**config.mk**
```make
export PLATFORM = asap7
export DESIGN_NAME = ifid_stage_reg
export DESIGN_NICKNAME = d
export VERILOG_FILES = /design/src/rtl/wisc_pkg.sv /design/src/rtl/sat_counter.sv /design/src/rtl/ifid_stage_reg.sv
export SDC_FILE = /design/constraint.sdc
export NUM_CORES = 1
export LEC_CHECK = 0
export ABC_AREA = 1
export BUFFER_PORTS_ARGS = -buffer_cell BUFx2_ASAP7_75t_R
export CELL_PAD_IN_SITES_DETAIL_PLACEMENT = 1
export CELL_PAD_IN_SITES_GLOBAL_PLACEMENT = 1
export CORE_MARGIN = 1
export CORE_UTILIZATION = 40
export CORNER = TC
export CTS_CLUSTER_SIZE = 30
export DETAILED_ROUTE_END_ITERATION = 16
export GPL_TIMING_DRIVEN = 1
export PLACE_DENSITY_LB_ADDON = 0.1
export SLEW_MARGIN = 0
export SYNTH_ARGS = -nofsm -noshare
export SYNTH_HDL_FRONTEND = slang
export SYNTH_SLANG_ARGS = --single-unit
export TNS_END_PERCENT = 10
```
**constraint.sdc**
```tcl
# times in ps, capacitances in fF
create_clock -name clk -period 700 [get_ports clk]
set_input_delay 35 -clock clk [delete_from_list [all_inputs] [get_ports clk]]
set_output_delay 35 -clock clk [all_outputs]
set_load 5 [all_outputs]
```
**src/rtl/wisc_pkg.sv**
```systemverilog
// Shared ISA constants and IF/ID stage state encoding.
package wisc_pkg;

  localparam int unsigned OPC_W = 5;

  localparam logic [OPC_W-1:0] OP_HALT = 5'b00000;
  localparam logic [OPC_W-1:0] OP_NOP  = 5'b00001;

  localparam logic [15:0] NOP_INSTR = {OP_NOP, 11'd0};

  typedef enum logic [1:0] {
    ST_RUN  = 2'd0,
    ST_HOLD = 2'd1,
    ST_HALT = 2'd2
  } ifid_state_e;

endpackage

```
**src/rtl/sat_counter.sv**
```systemverilog
// Saturating up-counter with synchronous clear and reset.
module sat_counter #(
  parameter int unsigned W     = 16,
  parameter int unsigned LIMIT = 65535
) (
  input  logic         clk,
  input  logic         rst,
  input  logic         inc,
  input  logic         clr,
  output logic [W-1:0] count
);

  logic [W-1:0] count_q, count_d;

  always_comb begin
    count_d = count_q;
    if (clr) begin
      count_d = '0;
    end else if (inc && (count_q != W'(LIMIT))) begin
      count_d = count_q + W'(1);
    end
  end

  always_ff @(posedge clk) begin
    if (rst) begin
      count_q <= '0;
    end else begin
      count_q <= count_d;
    end
  end

  assign count = count_q;

endmodule

```
**src/rtl/ifid_stage_reg.sv**
```systemverilog
// IF/ID pipeline register: stall hold, flush/bubble squash, HALT freeze,
// PC write enable and stall performance counters.
module ifid_stage_reg
  import wisc_pkg::*;
#(
  parameter int unsigned INSTR_W     = 16,
  parameter int unsigned PC_W        = 16,
  parameter int unsigned CNT_W       = 16,
  parameter int unsigned STALL_LIMIT = 64
) (
  input  logic               clk,
  input  logic               rst,
  input  logic [INSTR_W-1:0] if_instr,
  input  logic [PC_W-1:0]    if_pc2,
  input  logic               if_valid,
  input  logic               stall,
  input  logic               flush,
  output logic [INSTR_W-1:0] ifid_instr,
  output logic [PC_W-1:0]    ifid_pc2,
  output logic               ifid_valid,
  output logic               pc_en,
  output logic               ifid_halted,
  output logic [CNT_W-1:0]   stall_cycles,
  output logic               stall_timeout
);

  localparam int unsigned CC_W      = $clog2(STALL_LIMIT + 1);
  localparam int unsigned CNT_LIMIT = 32'((64'd1 << CNT_W) - 64'd1);

  localparam logic [INSTR_W-1:0] NOP_W = INSTR_W'(NOP_INSTR);

  ifid_state_e        state_q, state_d;
  logic [INSTR_W-1:0] instr_q, instr_d;
  logic [PC_W-1:0]    pc2_q, pc2_d;
  logic               valid_q, valid_d;
  logic               halted_q, halted_d;
  logic               stall_inc;
  logic               cons_clr;
  logic [CC_W-1:0]    cons_cnt;

  // Next-state and register-load selection: flush > stall > bubble > load.
  always_comb begin
    state_d   = state_q;
    instr_d   = instr_q;
    pc2_d     = pc2_q;
    valid_d   = valid_q;
    halted_d  = halted_q;
    pc_en     = 1'b0;
    stall_inc = 1'b0;
    cons_clr  = 1'b1;

    if (flush) begin
      state_d  = ST_RUN;
      instr_d  = NOP_W;
      pc2_d    = '0;
      valid_d  = 1'b0;
      halted_d = 1'b0;
      pc_en    = 1'b1;
    end else begin
      case (state_q)
        ST_HALT: begin
          instr_d  = NOP_W;
          valid_d  = 1'b0;
          halted_d = 1'b1;
        end
        default: begin
          if (stall) begin
            state_d   = ST_HOLD;
            stall_inc = 1'b1;
            cons_clr  = 1'b0;
          end else begin
            pc_en = if_valid;
            if (!if_valid) begin
              state_d = ST_RUN;
              instr_d = NOP_W;
              valid_d = 1'b0;
            end else begin
              instr_d = if_instr;
              pc2_d   = if_pc2;
              valid_d = 1'b1;
              if (if_instr[INSTR_W-1 -: OPC_W] == OP_HALT) begin
                state_d  = ST_HALT;
                halted_d = 1'b1;
              end else begin
                state_d  = ST_RUN;
                halted_d = 1'b0;
              end
            end
          end
        end
      endcase
    end
  end

  always_ff @(posedge clk) begin
    if (rst) begin
      state_q  <= ST_RUN;
      instr_q  <= NOP_W;
      pc2_q    <= '0;
      valid_q  <= 1'b0;
      halted_q <= 1'b0;
    end else begin
      state_q  <= state_d;
      instr_q  <= instr_d;
      pc2_q    <= pc2_d;
      valid_q  <= valid_d;
      halted_q <= halted_d;
    end
  end

  // Lifetime stall-hold count; never cleared except by reset.
  sat_counter #(
    .W     (CNT_W),
    .LIMIT (CNT_LIMIT)
  ) u_stall_cycles (
    .clk   (clk),
    .rst   (rst),
    .inc   (stall_inc),
    .clr   (1'b0),
    .count (stall_cycles)
  );

  // Consecutive stall-hold count; any non-hold cycle clears it.
  sat_counter #(
    .W     (CC_W),
    .LIMIT (STALL_LIMIT)
  ) u_cons_stall (
    .clk   (clk),
    .rst   (rst),
    .inc   (stall_inc),
    .clr   (cons_clr),
    .count (cons_cnt)
  );

  assign stall_timeout = (cons_cnt == CC_W'(STALL_LIMIT));

  assign ifid_instr  = instr_q;
  assign ifid_pc2    = pc2_q;
  assign ifid_valid  = valid_q;
  assign ifid_halted = halted_q;

endmodule
```
# Word-level counts from Yosys, hierarchy flattened
# Index checks and enable logic that the tools add are counted.
op_classes:
  addsub: 2
  n_eq_ne: 5
  n_mux: 18
  n_bitwise: 2
  reduce_logical: 9
ops:
  columns: ["cell", "n"]
  rows:
  - ["$add A16 B1 Y16 const B", 1]
  - ["$mux W16", 1]
  - ["$ne A16 B16 Y1 const B", 1]
  - ["$mux W1", 14]
  - ["$add A7 B1 Y7 const B", 1]
  - ["$eq A7 B7 Y1 const B", 1]
  - ["$ne A7 B7 Y1 const B", 1]
  - ["$mux W2", 3]
  - ["$logic_not A5 Y1", 1]
  - ["$reduce_or A2 Y1", 2]
  - ["$reduce_and A3 Y1", 1]
  - ["$reduce_or A3 Y1", 1]
  - ["$eq A2 B2 Y1 const B", 1]
  - ["$logic_and A1 B1 Y1", 2]
  - ["$ne A2 B1 Y1 const B", 1]
  - ["$not A1 Y1", 2]
  - ["$reduce_and A2 Y1", 1]
  - ["$reduce_bool A2 Y1", 1]
word_totals:
  register_bits: 59
  input_bits: 37
  output_inout_bits: 52
  wordCells: 43

# Longest topological paths before layout
# Gate-level depths: netlist (run 1).
depth:
  word_depth: 5
  ltp_mapped: 9
  ltp_nobuf: 9

# By module
# Synthesis (run 1) repeated with hierarchy kept, for this count alone.
unflattened:
  cells_unflattened: 401
  hier_area_um2: 49.864
modules_own_cells:
  columns: ["mod", "n_inst", "cells_each", "area_each_um2", "seq_area_each_um2"]
  rows:
  - ["ifid_stage_reg", 1, 206, 26.886, 10.498]
  - ["sat_counter at u_stall_cycles", 1, 137, 15.834, 4.666]
  - ["sat_counter at u_cons_stall", 1, 58, 7.144, 2.041]

# Least setup slack after synthesis (run 1)
# Ideal clock, no wire load.
synth_path:
  kind: "register to register"
  startpoint: "register u_stall_cycles.count_q[8] (netlist: u_stall_cycles.count[8])"
  endpoint: "register u_stall_cycles.count_q[4] (netlist: u_stall_cycles.count[4])"
  setup_ps: 21.2
  arrival_ps: 221.1
  t_required_ps: 678.8
  setup_slack_ps: 457.6
  stages_incl_launch_ff: 8
  n_path_buf: 0
  period_less_slack_ps: 242.4
  cell_sequence: "DFFHQNx1 > NOR2x1 > NAND2x1 > NOR2x2 > AOI21x1 > AND2x4 > INVx2 > AOI21x1"
synth_between:
  elab_chain_len: 2
synth_lines:
  columns: ["item", "line_no", "rtl"]
  rows:
  - ["start, declared", "sat_counter.sv:13", "logic [W-1:0] count_q, count_d;"]
  - ["start signal, assigned", "sat_counter.sv:28", "count_q <= count_d;"]
  - ["$ne A16 B16 Y1", "sat_counter.sv:19", "end else if (inc && (count_q != W'(LIMIT))) begin"]
  - ["$logic_and A1 B1 Y1", "sat_counter.sv:19", null]
# Every way passes these cells.
# A chain may end at the register's enable or synchronous reset.

# Final worst setup path (run 1)
layout_path:
  startpoint: "register state_q[1]"
  endpoint: "output port pc_en"
layout_between:
  elab_chain_len: 3
layout_lines:
  columns: ["item", "line_no", "rtl"]
  rows:
  - ["start, declared", "ifid_stage_reg.sv:32", "ifid_state_e state_q, state_d;"]
  - ["start signal, assigned", "ifid_stage_reg.sv:103", "state_q <= state_d;"]
  - ["$eq A2 B2 Y1", "ifid_stage_reg.sv:60", "case (state_q)"]
  - ["$mux W1", "ifid_stage_reg.sv:60", null]
  - ["$mux W1", "ifid_stage_reg.sv:52", "if (flush) begin"]
  - ["end, declared", "ifid_stage_reg.sv:21", "output logic pc_en,"]
# Every way passes these cells.

==> results.md, run 1 <==
* DRT iter0 DRCs at 56
* Netlist Area Pre-Place at 41.5 um^2
* Number of I/O port buffers at 88
* Die area at 149 um^2
* Setup crit end kind: primary output
* Setup TNS at 0 ps
* Chip Width at around 12 um
* Main flop type after synthesis: DFFHQNx1
* WHS at 6.95 ps
* Post-synthesis adder-cell area fraction at 0%
* Share of cells above drive strength 1 at between 40% and 50%
* Setup bufs post-CTS at 0
* CP arrival at 428 ps
* Total CTS buffers at 9
* Wire length per cell at 1.66 um
* Clock power share at 40.2%
* Max Slew Vio Count at 0
* Number of diodes at 0
* CTS tree: done
* M2 Wirelength at about 350 um
* Routed via count at 3,147
* Period minus WS final at 463 ps
* Vias per Instance at roughly 5.8
* Largest net degree at the start of global routing at 35
* Fin util at 53.0%
* Synth async-reset ratio at 0%
* Compound-Gate Fraction of Synth Area at 24.2%
* First-pass GRT wire length at 1490 um
* LEAKAGE at 49.4 nW
* Wire length on M3 at 412 um
* Slew HR at 32.8%
* Sequential area share after synthesis at between 40% and 50%
* Final nets at between 500 and 600
* Final HPWL DP at 670 um
* Xor/xnor cell area share of the yosys netlist at 0.386%
* F_max at 2160 MHz
* Switching share of power at 24.5%
* Area after DPL at 49.3 um^2
* Slew @ Worst Pin at approximately 220 ps
* Buf+Inv Stages, Crit Path at 4
* CP Cell Sequence: INVx2 > NAND2x2 > INVx4 > NOR2x1 > INVx1 > NAND2x1 > BUFx2
* Clock Latency Late Sink at 63 ps
* Initial Util at about two fifths
* CP Data Required Time at 665 ps
* Final setup viols at 0
* Setup WS pre-CTS at 305 ps
* Cells after synthesis at 341
* Grt ovf at 0
* Power Dens Cells at a little under 4000 nW/um^2
* Gr usage total at 7.77%
* Clock Tree Root: BUFx2
* Count of warnings emitted by yosys at 1
* Tcrit/Tclk final at 66.2%
* Unrepaired setup endpoints after global routing: no
* Routability congestion estimate at 0.553
* FP Rows at 37
* Core Footprint at 101 um^2
* Max-cap violations at 0
* Final setup margin at 237 ps
* Clock skew at 6.42 ps
* Largest family of logic cells by synthesized area: compound AO/OA/AOI/OAI gates
* Internal power at 0.000159 W
* Switch Pwr at 0.0000516 W
* M4 wire length at 93 um
* Number of routed nets with antenna violations at 0
* Number of top-level pins at 89
* Height of the die at approximately 12 um
* Drt drc at 0
* DR pass1 iterations at 2
* Kind of critical path: reg -> out
* Comb power frac at 11.4%
* Clock buffer depth at 2
* Synth Register Bits at 59
* Design area at 53.8 um^2
* Fin. Hold Viols at 0
* Part of the power in registers at just under 50%
* Status: finished, final reports clean
* Avg Inst Size Synth at around 0.12 um^2
* Worst vdd ir at 1640 uV
* CTS sink cnt at 59
* Post-synthesis cell type count at 26
* Clock-pin slew on the worst setup and hold paths at 32 ps
* Simple-gate share of the synthesized area at approximately a quarter
* Delay of the slowest critical-path stage at roughly 100 ps
* Area added between synthesis and finish at 29.5%
* Post-Syn Nets at 378
* Hold Path Class: in -> reg
* WL final at 903 um
* Htree depth at 3
* Vias in the first global route at between 3,000 and 4,000
* CP startpoint kind: register
* Cell family with most CP delay: buffers and inverters
* Crit-path max FO at 33
* Critical-path top delay cell: INVx1
routing by layer:
| layer | part of all wire [%] | track usage (%) | vias to the layer above |
|---|---|---|---|
| M1 | - | - | 1330 |
| M2 | 39 | 15.5 | 1612 |
| M3 | 46 | 14.9 | 150 |
| M4 | 10 | 4.81 | 55 |
| M5 | 4.8 | 3.07 | 0 |
| M6 | 0 | 0 | 0 |
| M7 | 0 | 0 | - |
worst register-to-register path, stage by stage, from the launching register on:
cell	delay [ps]
DFFHQNx1	58
INVx2	14
NAND2x2	14
INVx4	12
NOR2x1	75
INVx1	115
OA21x2	47
OA21x2	22
area by class of cell:
cell class              instances  area [um^2]
clock inverters                 1       0.0729
fillers                       791         47.6
flip-flops and latches         59         17.2
well taps                      74         2.16
inverters                      74         3.37
repair buffers                123         8.97
clock buffers                  15         1.85
multi-input cells             198         20.1
synth_stat cells, types with 5 or more instances:
cell type / number / area, um^2
AO21x1: 13 / 1.14
OAI21x1: 9 / 1.05
AOI21x1: 17 / 1.98
NOR2x2: 5 / 0.729
AO32x1: 15 / 1.75
AND3x1: 7 / 0.612
OA21x2: 39 / 3.98
DFFHQNx1: 59 / 17.2
INVx1: 68 / 2.97
AND2x2: 9 / 0.787
NOR2x1: 38 / 3.32
NAND2x1: 29 / 2.54
BUFx2: 7 / 0.510
kinds of logic (layout without fill, tap and decap cells):
| group | after synthesis | in the layout |
|---|---|---|
| AOI/OAI and AO/OA | 94 | 94 |
| xor gates and xnor gates | 1 | 1 |
| buffers and inverters | 84 | 213 |
| DFF | 59 | 59 |
| and+or+nand+nor | 103 | 103 |
metrics by stage:
stage / power [W] / instances
6_report: 0.000211 / 544
4_1_cts: 0.000212 / 540
2_1_floorplan: 0.000121 / 341
5_1_grt: 0.000217 / 544
3_3_place_gp: 0.000127 / 493
3_5_place_dp: 0.000127 / 493
placed cells by master, fill, tap and decap left out, drive strengths merged:
cell,netlist,final
DFFHQN,59,59
OR2,1,1
OAI21,9,9
NAND3,3,3
BUF,10,138
OA21,39,39
AO32,15,15
AND3,7,7
INV,74,75
XOR2,1,1
NAND2,33,33
AND2,11,11
AO21,13,13
NOR3,1,1
AOI21,17,17
AOI22,1,1
OR3,4,4
NOR2,43,43
power by group through the flow:
| stage | clock network, W | registers (W) | logic, W |
|---|---|---|---|
| 2_1_floorplan | 0 | 0.000106 | 0.0000145 |
| 3_3_place_gp | 0 | 0.000107 | 0.0000208 |
| 3_5_place_dp | 0 | 0.000107 | 0.0000208 |
| 4_1_cts | 0.0000858 | 0.000102 | 0.0000238 |
| 5_1_grt | 0.0000894 | 0.000102 | 0.0000253 |
| 6_report | 0.0000847 | 0.000102 | 0.0000240 |
sequential cells by signal (all words and copies together), names as in the netlist:
name                  count
state_q                   2
u_cons_stall.count        7
ifid_pc2                 16
ifid_valid                1
ifid_halted               1
ifid_instr               16
u_stall_cycles.count     16
final timing paths:
| path | start | end | slack (ps) | cells past startpoint |
|---|---|---|---|---|
| max | state_q[1] | pc_en | 237 | 7 |
| min | if_instr[11] | ifid_instr[11] | 7 | 4 |
| max reg2reg | state_q[1] | ifid_pc2[6] | 331 | 7 |
| min reg2reg | ifid_instr[11] | ifid_instr[11] | 54 | 1 |
what timing repair did:
| action | 4_1_cts | 5_1_grt |
|---|---|---|
| setup endpoints to repair | 0 | 0 |
| hold buffers | 31 | 4 |
| gates resized for setup | 0 | 0 |
| hold endpoints to repair | 33 | 4 |
Power figures use the tool's default switching activity.
==> run 2, diff against run 1 <==
clock period = 480 ps   (was 700 ps; I/O delays follow)
==> results.md, run 2 (same netlist as run 1, synthesis figures left out) <==
* Post-CTS Hold Buffers at 65 (+110%)
* Largest net degree at the start of global routing at 34 (-2.9%)
* Multi-input logic area at 20.1 um^2 (unchanged)
* Drt drc at 0 (unchanged)
* Wire length per cell at 1.67 um (+0.44%)
* Period minus WS final at 384 ps
* Most frequent cells in the layout: 164 x BUFx2, 68 x INVx1, 59 x DFFHQNx1
* Max-cap violations at 0 (unchanged)
* Gr usage total at 8.28% (+0.51 points)
* CTS tree: done
* Kind of critical path: reg -> out
* Max Slew Vio Count at 0 (unchanged)
* Final setup viols at 0 (unchanged)
* F_max at between 2000 and 3000 MHz
* Routed via count at 3,357 (+6.7%)
* WL final at 962 um (+6.5%)
* Number of I/O port buffers at 88 (unchanged)
* Total CTS buffers at 9 (unchanged)
* CTS sink cnt at 59 (unchanged)
* Share of cells above drive strength 1 at 47.5% (+3.7 points)
* Number of diodes at 0 (unchanged)
* Vias in the first global route at 3,560 (+6.1%)
* Tcrit/Tclk final at 80.0%
* Slew HR at 58.3% (+25 points)
* Final HPWL DP at 658 um (-1.8%)
* CP Data Required Time at 456 ps (-209 ps)
* Hold Crit Depth at 5 (+1)
* First-pass GRT wire length at 1620 um (+8.6%)
* Routability congestion estimate at 0.541 (-2.0%)
* Area added between synthesis and finish at 35.5%
* Crit-path max FO at 33 (unchanged)
* Final nets at 535 (+6.6%)
* Unrepaired setup endpoints after global routing: no
* Setup crit end kind: primary output
* Clock-pin slew on the worst setup and hold paths at 35 ps (+3 ps)
* Power Dens Cells at 5630 nW/um^2 (+43%)
* Worst vdd ir at 1920 uV (+17%)
* CP arrival at 360 ps (-68 ps)
* Setup TNS at 0 ps (unchanged)
* Htree depth at 3 (unchanged)
* Status: finished, final reports clean
* Clock Latency Late Sink at 62 ps (about the same)
* Clock skew at 6.04 ps (-0.374 ps)
* Hold Path Class: in -> reg
* CP startpoint kind: register
* # fillers at 808 (+2.1%)
* DRT iter0 DRCs at 41 (-27%)
* Height of the die at 12.2 um (unchanged)
* Reg area at 17.2 um^2 (unchanged)
* Grt ovf at 0 (unchanged)
* Clock Tree Root: BUFx2
* Resized Gates After CTS at 0 (unchanged)
* Chip Width at 12.2 um (unchanged)
* Slew @ Worst Pin at 134 ps (-81.5 ps)
* Fin util at 55.5% (+2.4 points)
* Number of top-level pins at 89 (unchanged)
* DR pass1 iterations at 2 (unchanged)
* Fin. Hold Viols at 0 (unchanged)
* Vias per Instance at 5.82 (+0.57%)
* R2R cell count at 8 (+1)
* Commonest non-fill, non-tap cell in the layout: BUFx2
* LEAKAGE at 51.9 nW (+5.0%)
* Clock buffer depth at 2 (unchanged)
* Initial Util at 40.9% (unchanged)
* Setup bufs post-CTS at 0 (unchanged)
* FP Rows at 37 (unchanged)
* Number of routed nets with antenna violations at 0 (unchanged)
* Core Footprint at 101 um^2 (unchanged)
* Die area at 149 um^2 (unchanged)
[run 2: cell types whose count changed in the layout (fill, tap and decap cells not counted)]
cell,change
BUFx2,+32
BUFx3,+2
BUFx4f,-2
BUFx10,+1
[run 2: cell type report]
cell class                      count  share of cell area, %
Tap cell                           74                   3.84
Timing Repair Buffer              156                   20.3
Inverter                           74                   5.99
Clock buffer                       15                   3.37
Clock inverter                      1                  0.130
Multi-Input combinational cell    198                   35.8
Sequential cell                    59                   30.6
[run 2: report_power, final]
part           leakage, nW  internal (W)  switching (W)
Sequential            13.0      0.000148     0.00000116
Combinational         36.4     0.0000190      0.0000208
Clock                 2.53     0.0000719      0.0000559
[run 2: critical path, stage by stage (launching register included)]
cell      delay [ps]
DFFHQNx1          60
INVx2             12
NAND2x2           16
INVx4             12
NOR2x1            10
BUFx3             39
INVx1             73
NAND2x1           26
BUFx2             32
[run 2: per-stage QoR]
| stage | setup slack (ps) | power (W) | instances | hold slack (ps) | area (um^2) |
|---|---|---|---|---|---|
| 2_1_floorplan | 238 | 0.000176 | 341 | 28.4 | 41.5 |
| 3_3_place_gp | 180 | 0.000186 | 495 | 48.5 | 49.5 |
| 3_5_place_dp | 174 | 0.000186 | 495 | 49.0 | 49.5 |
| 4_1_cts | 102 | 0.000318 | 576 | 0.176 | 56.2 |
| 5_1_grt | 80.6 | 0.000325 | 577 | 5.90 | 56.2 |
| 6_report | 95.8 | 0.000316 | 577 | 8.79 | 56.2 |
[run 2: worst paths after layout]
kind,to,start,slack (ps)
max reg2reg,ifid_pc2[6],state_q[1],161
max,pc_en,state_q[1],96
min,ifid_halted,stall,9
min reg2reg,ifid_instr[11],ifid_instr[11],54
[run 2: routing by layer]
layer | wire length [um] | GRT usage, %
M7 | 0 | 0
M6 | 0 | 0
M3 | 459 | 16.8
M4 | 86 | 4.12
M5 | 42 | 2.82
M2 | 373 | 16.7
==> run 3, diff against run 2 <==
CORE_UTILIZATION = 37   (was 40)
clock period = 315 ps   (was 480 ps; I/O delays follow)
==> results.md, run 3 (same netlist as run 1, synthesis figures left out) <==
* Setup WS pre-CTS at 54.3 ps (-120 ps)
* Wire length per cell at 1.70 um (+1.7%)
* Cell family with most CP delay: buffers and inverters
* Final HPWL DP at 666 um (+1.2%)
* Routed via count at 3,402 (+1.3%)
* Clock buffer depth at 2 (unchanged)
* Max-cap violations at 0 (unchanged)
* Number of I/O port buffers at 88 (unchanged)
* Non-filler instance count after layout at 589 (+2.1%)
* Design area at 56.5 um^2 (+0.39%)
* LEAKAGE at 51.7 nW (-0.40%)
* FP Rows at 38 (+2.7%)
* Largest net degree at the start of global routing at 34 (unchanged)
* R2r setup slk at 52 ps (-109 ps)
* Area added between synthesis and finish at 36.0%
* Delay of the slowest critical-path stage at 59 ps (-15 ps)
* Resized Gates After CTS at 0 (unchanged)
* # placed instances at 499 (+0.81%)
* Period minus WS final at 273 ps
* Status: finished, final reports clean
* Most frequent cells in the layout: 173 x BUFx2, 68 x INVx1, 59 x DFFHQNx1
* Routability congestion estimate at 0.529 (-2.3%)
* Clock-pin slew on the worst setup and hold paths at 33 ps (-2 ps)
* Setup crit end kind: primary output
* CTS sink cnt at 59 (unchanged)
* CP Cell Sequence: INVx2 > NAND2x2 > INVx4 > NOR2x1 > INVx1 > NAND2x1 > BUFx2
* Total CTS buffers at 9 (unchanged)
* Number of diodes at 0 (unchanged)
* Hold Path Class: in -> reg
* Grt ovf at 0 (unchanged)
* Vias in the first global route at 3,466 (-2.6%)
* Final setup margin at 41.8 ps (-54.0 ps)
* Clock Latency Late Sink at 62 ps (about the same)
* Die area at 159 um^2 (+6.8%)
* Core Footprint at 108 um^2 (+6.5%)
* Unrepaired setup endpoints after global routing: no
* Final nets at 545 (+1.9%)
* CP arrival at 257 ps (-103 ps)
* Share of cells above drive strength 1 at 48.5% (+1.0 points)
* F_max at roughly 3700 MHz
* Post-CTS Hold Buffers at 68 (+4.6%)
* Clock Tree Root: BUFx2
* # fillers at 845 (+4.6%)
* Clock skew at 5.64 ps (-0.406 ps)
* Setup bufs post-CTS at 0 (unchanged)
* Kind of critical path: reg -> out
* Number of top-level pins at 89 (unchanged)
* Critical-path top delay cell: DFFHQNx1
* Number of routed nets with antenna violations at 0 (unchanged)
* Worst vdd ir at 2550 uV (+32%)
* Commonest non-fill, non-tap cell in the layout: BUFx2
* DRT iter0 DRCs at 76 (+85%)
* WHS at 4.68 ps (-4.11 ps)
* First-pass GRT wire length at 1620 um (about the same)
* Max Slew Vio Count at 0 (unchanged)
* Vias per Instance at 5.78 (-0.72%)
* Tcrit/Tclk final at 86.7%
* Gr usage total at 7.81% (-0.47 points)
* WL final at 999 um (+3.8%)
* Area after DPL at 49.7 um^2 (+0.47%)
* Power Dens Cells at 7650 nW/um^2 (+36%)
* Multi-input logic area at 20.1 um^2 (unchanged)
* Slew @ Worst Pin at 117 ps (-16.6 ps)
* Buf+Inv Stages, Crit Path at 4 (-1)
* Htree depth at 3 (unchanged)
* Final setup viols at 0 (unchanged)
* Reg area at 17.2 um^2 (unchanged)
* CP startpoint kind: register
* Height of the die at 12.6 um (+3.3%)
* Setup TNS at 0 ps (unchanged)
* CP Data Required Time at 299 ps (-157 ps)
* Slew HR at 63.5% (+5.2 points)
* Drt drc at 0 (unchanged)
* Crit-path max FO at 9 (-73%)
* CTS tree: done
* Fin. Hold Viols at 0 (unchanged)
* DR pass1 iterations at 4 (+2)
* Chip Width at 12.6 um (+3.3%)
* Initial Util at 38.4% (-2.5 points)
run 3: final timing paths:
kind | start | end | cells after the start
max | state_q[1] | pc_en | 7
max reg2reg | u_stall_cycles.count[8] | u_stall_cycles.count[4] | 7
min | if_instr[1] | ifid_instr[1] | 4
min reg2reg | ifid_instr[11] | ifid_instr[11] | 1
run 3: where the power goes:
| group | internal [W] | switching [W] | total [W] |
|---|---|---|---|
| combinational | 0.0000306 | 0.0000325 | 0.0000631 |
| clock | 0.0000581 | 0.0000841 | 0.000142 |
| sequential | 0.000225 | 0.00000178 | 0.000227 |
run 3: through the flow:
stage	utilization, %	total power [W]
after floorplan	-	0.000269
after global placement	46.0	0.000284
after detailed placement	46.0	0.000284
after CTS	51.9	0.000434
after global routing	52.3	0.000446
final	52.3	0.000432
run 3: layout make-up:
type                       instances  share of cell area (%)
inverter                          74                    5.96
multi-input combinational        198                    35.7
clock inverter                     3                   0.439
timing repair buffer             166                    21.5
tap                               76                    3.92
clock buffer                      13                    1.99
sequential                        59                    30.5
run 3: layer usage:
metal | routed length [um] | GRT usage [%]
M7 | 0 | 0
M6 | 0 | 0
M5 | 36 | 3.08
M4 | 93 | 4.29
M3 | 483 | 15.3
M2 | 386 | 15.7
run 3: worst register-to-register path: cells and delay by family, from the launching register on:
family | cells | stage delay, ps
flops | 1 | 77
buf+inv | 1 | 7
simple gates | 4 | 113
compound gates | 2 | 52
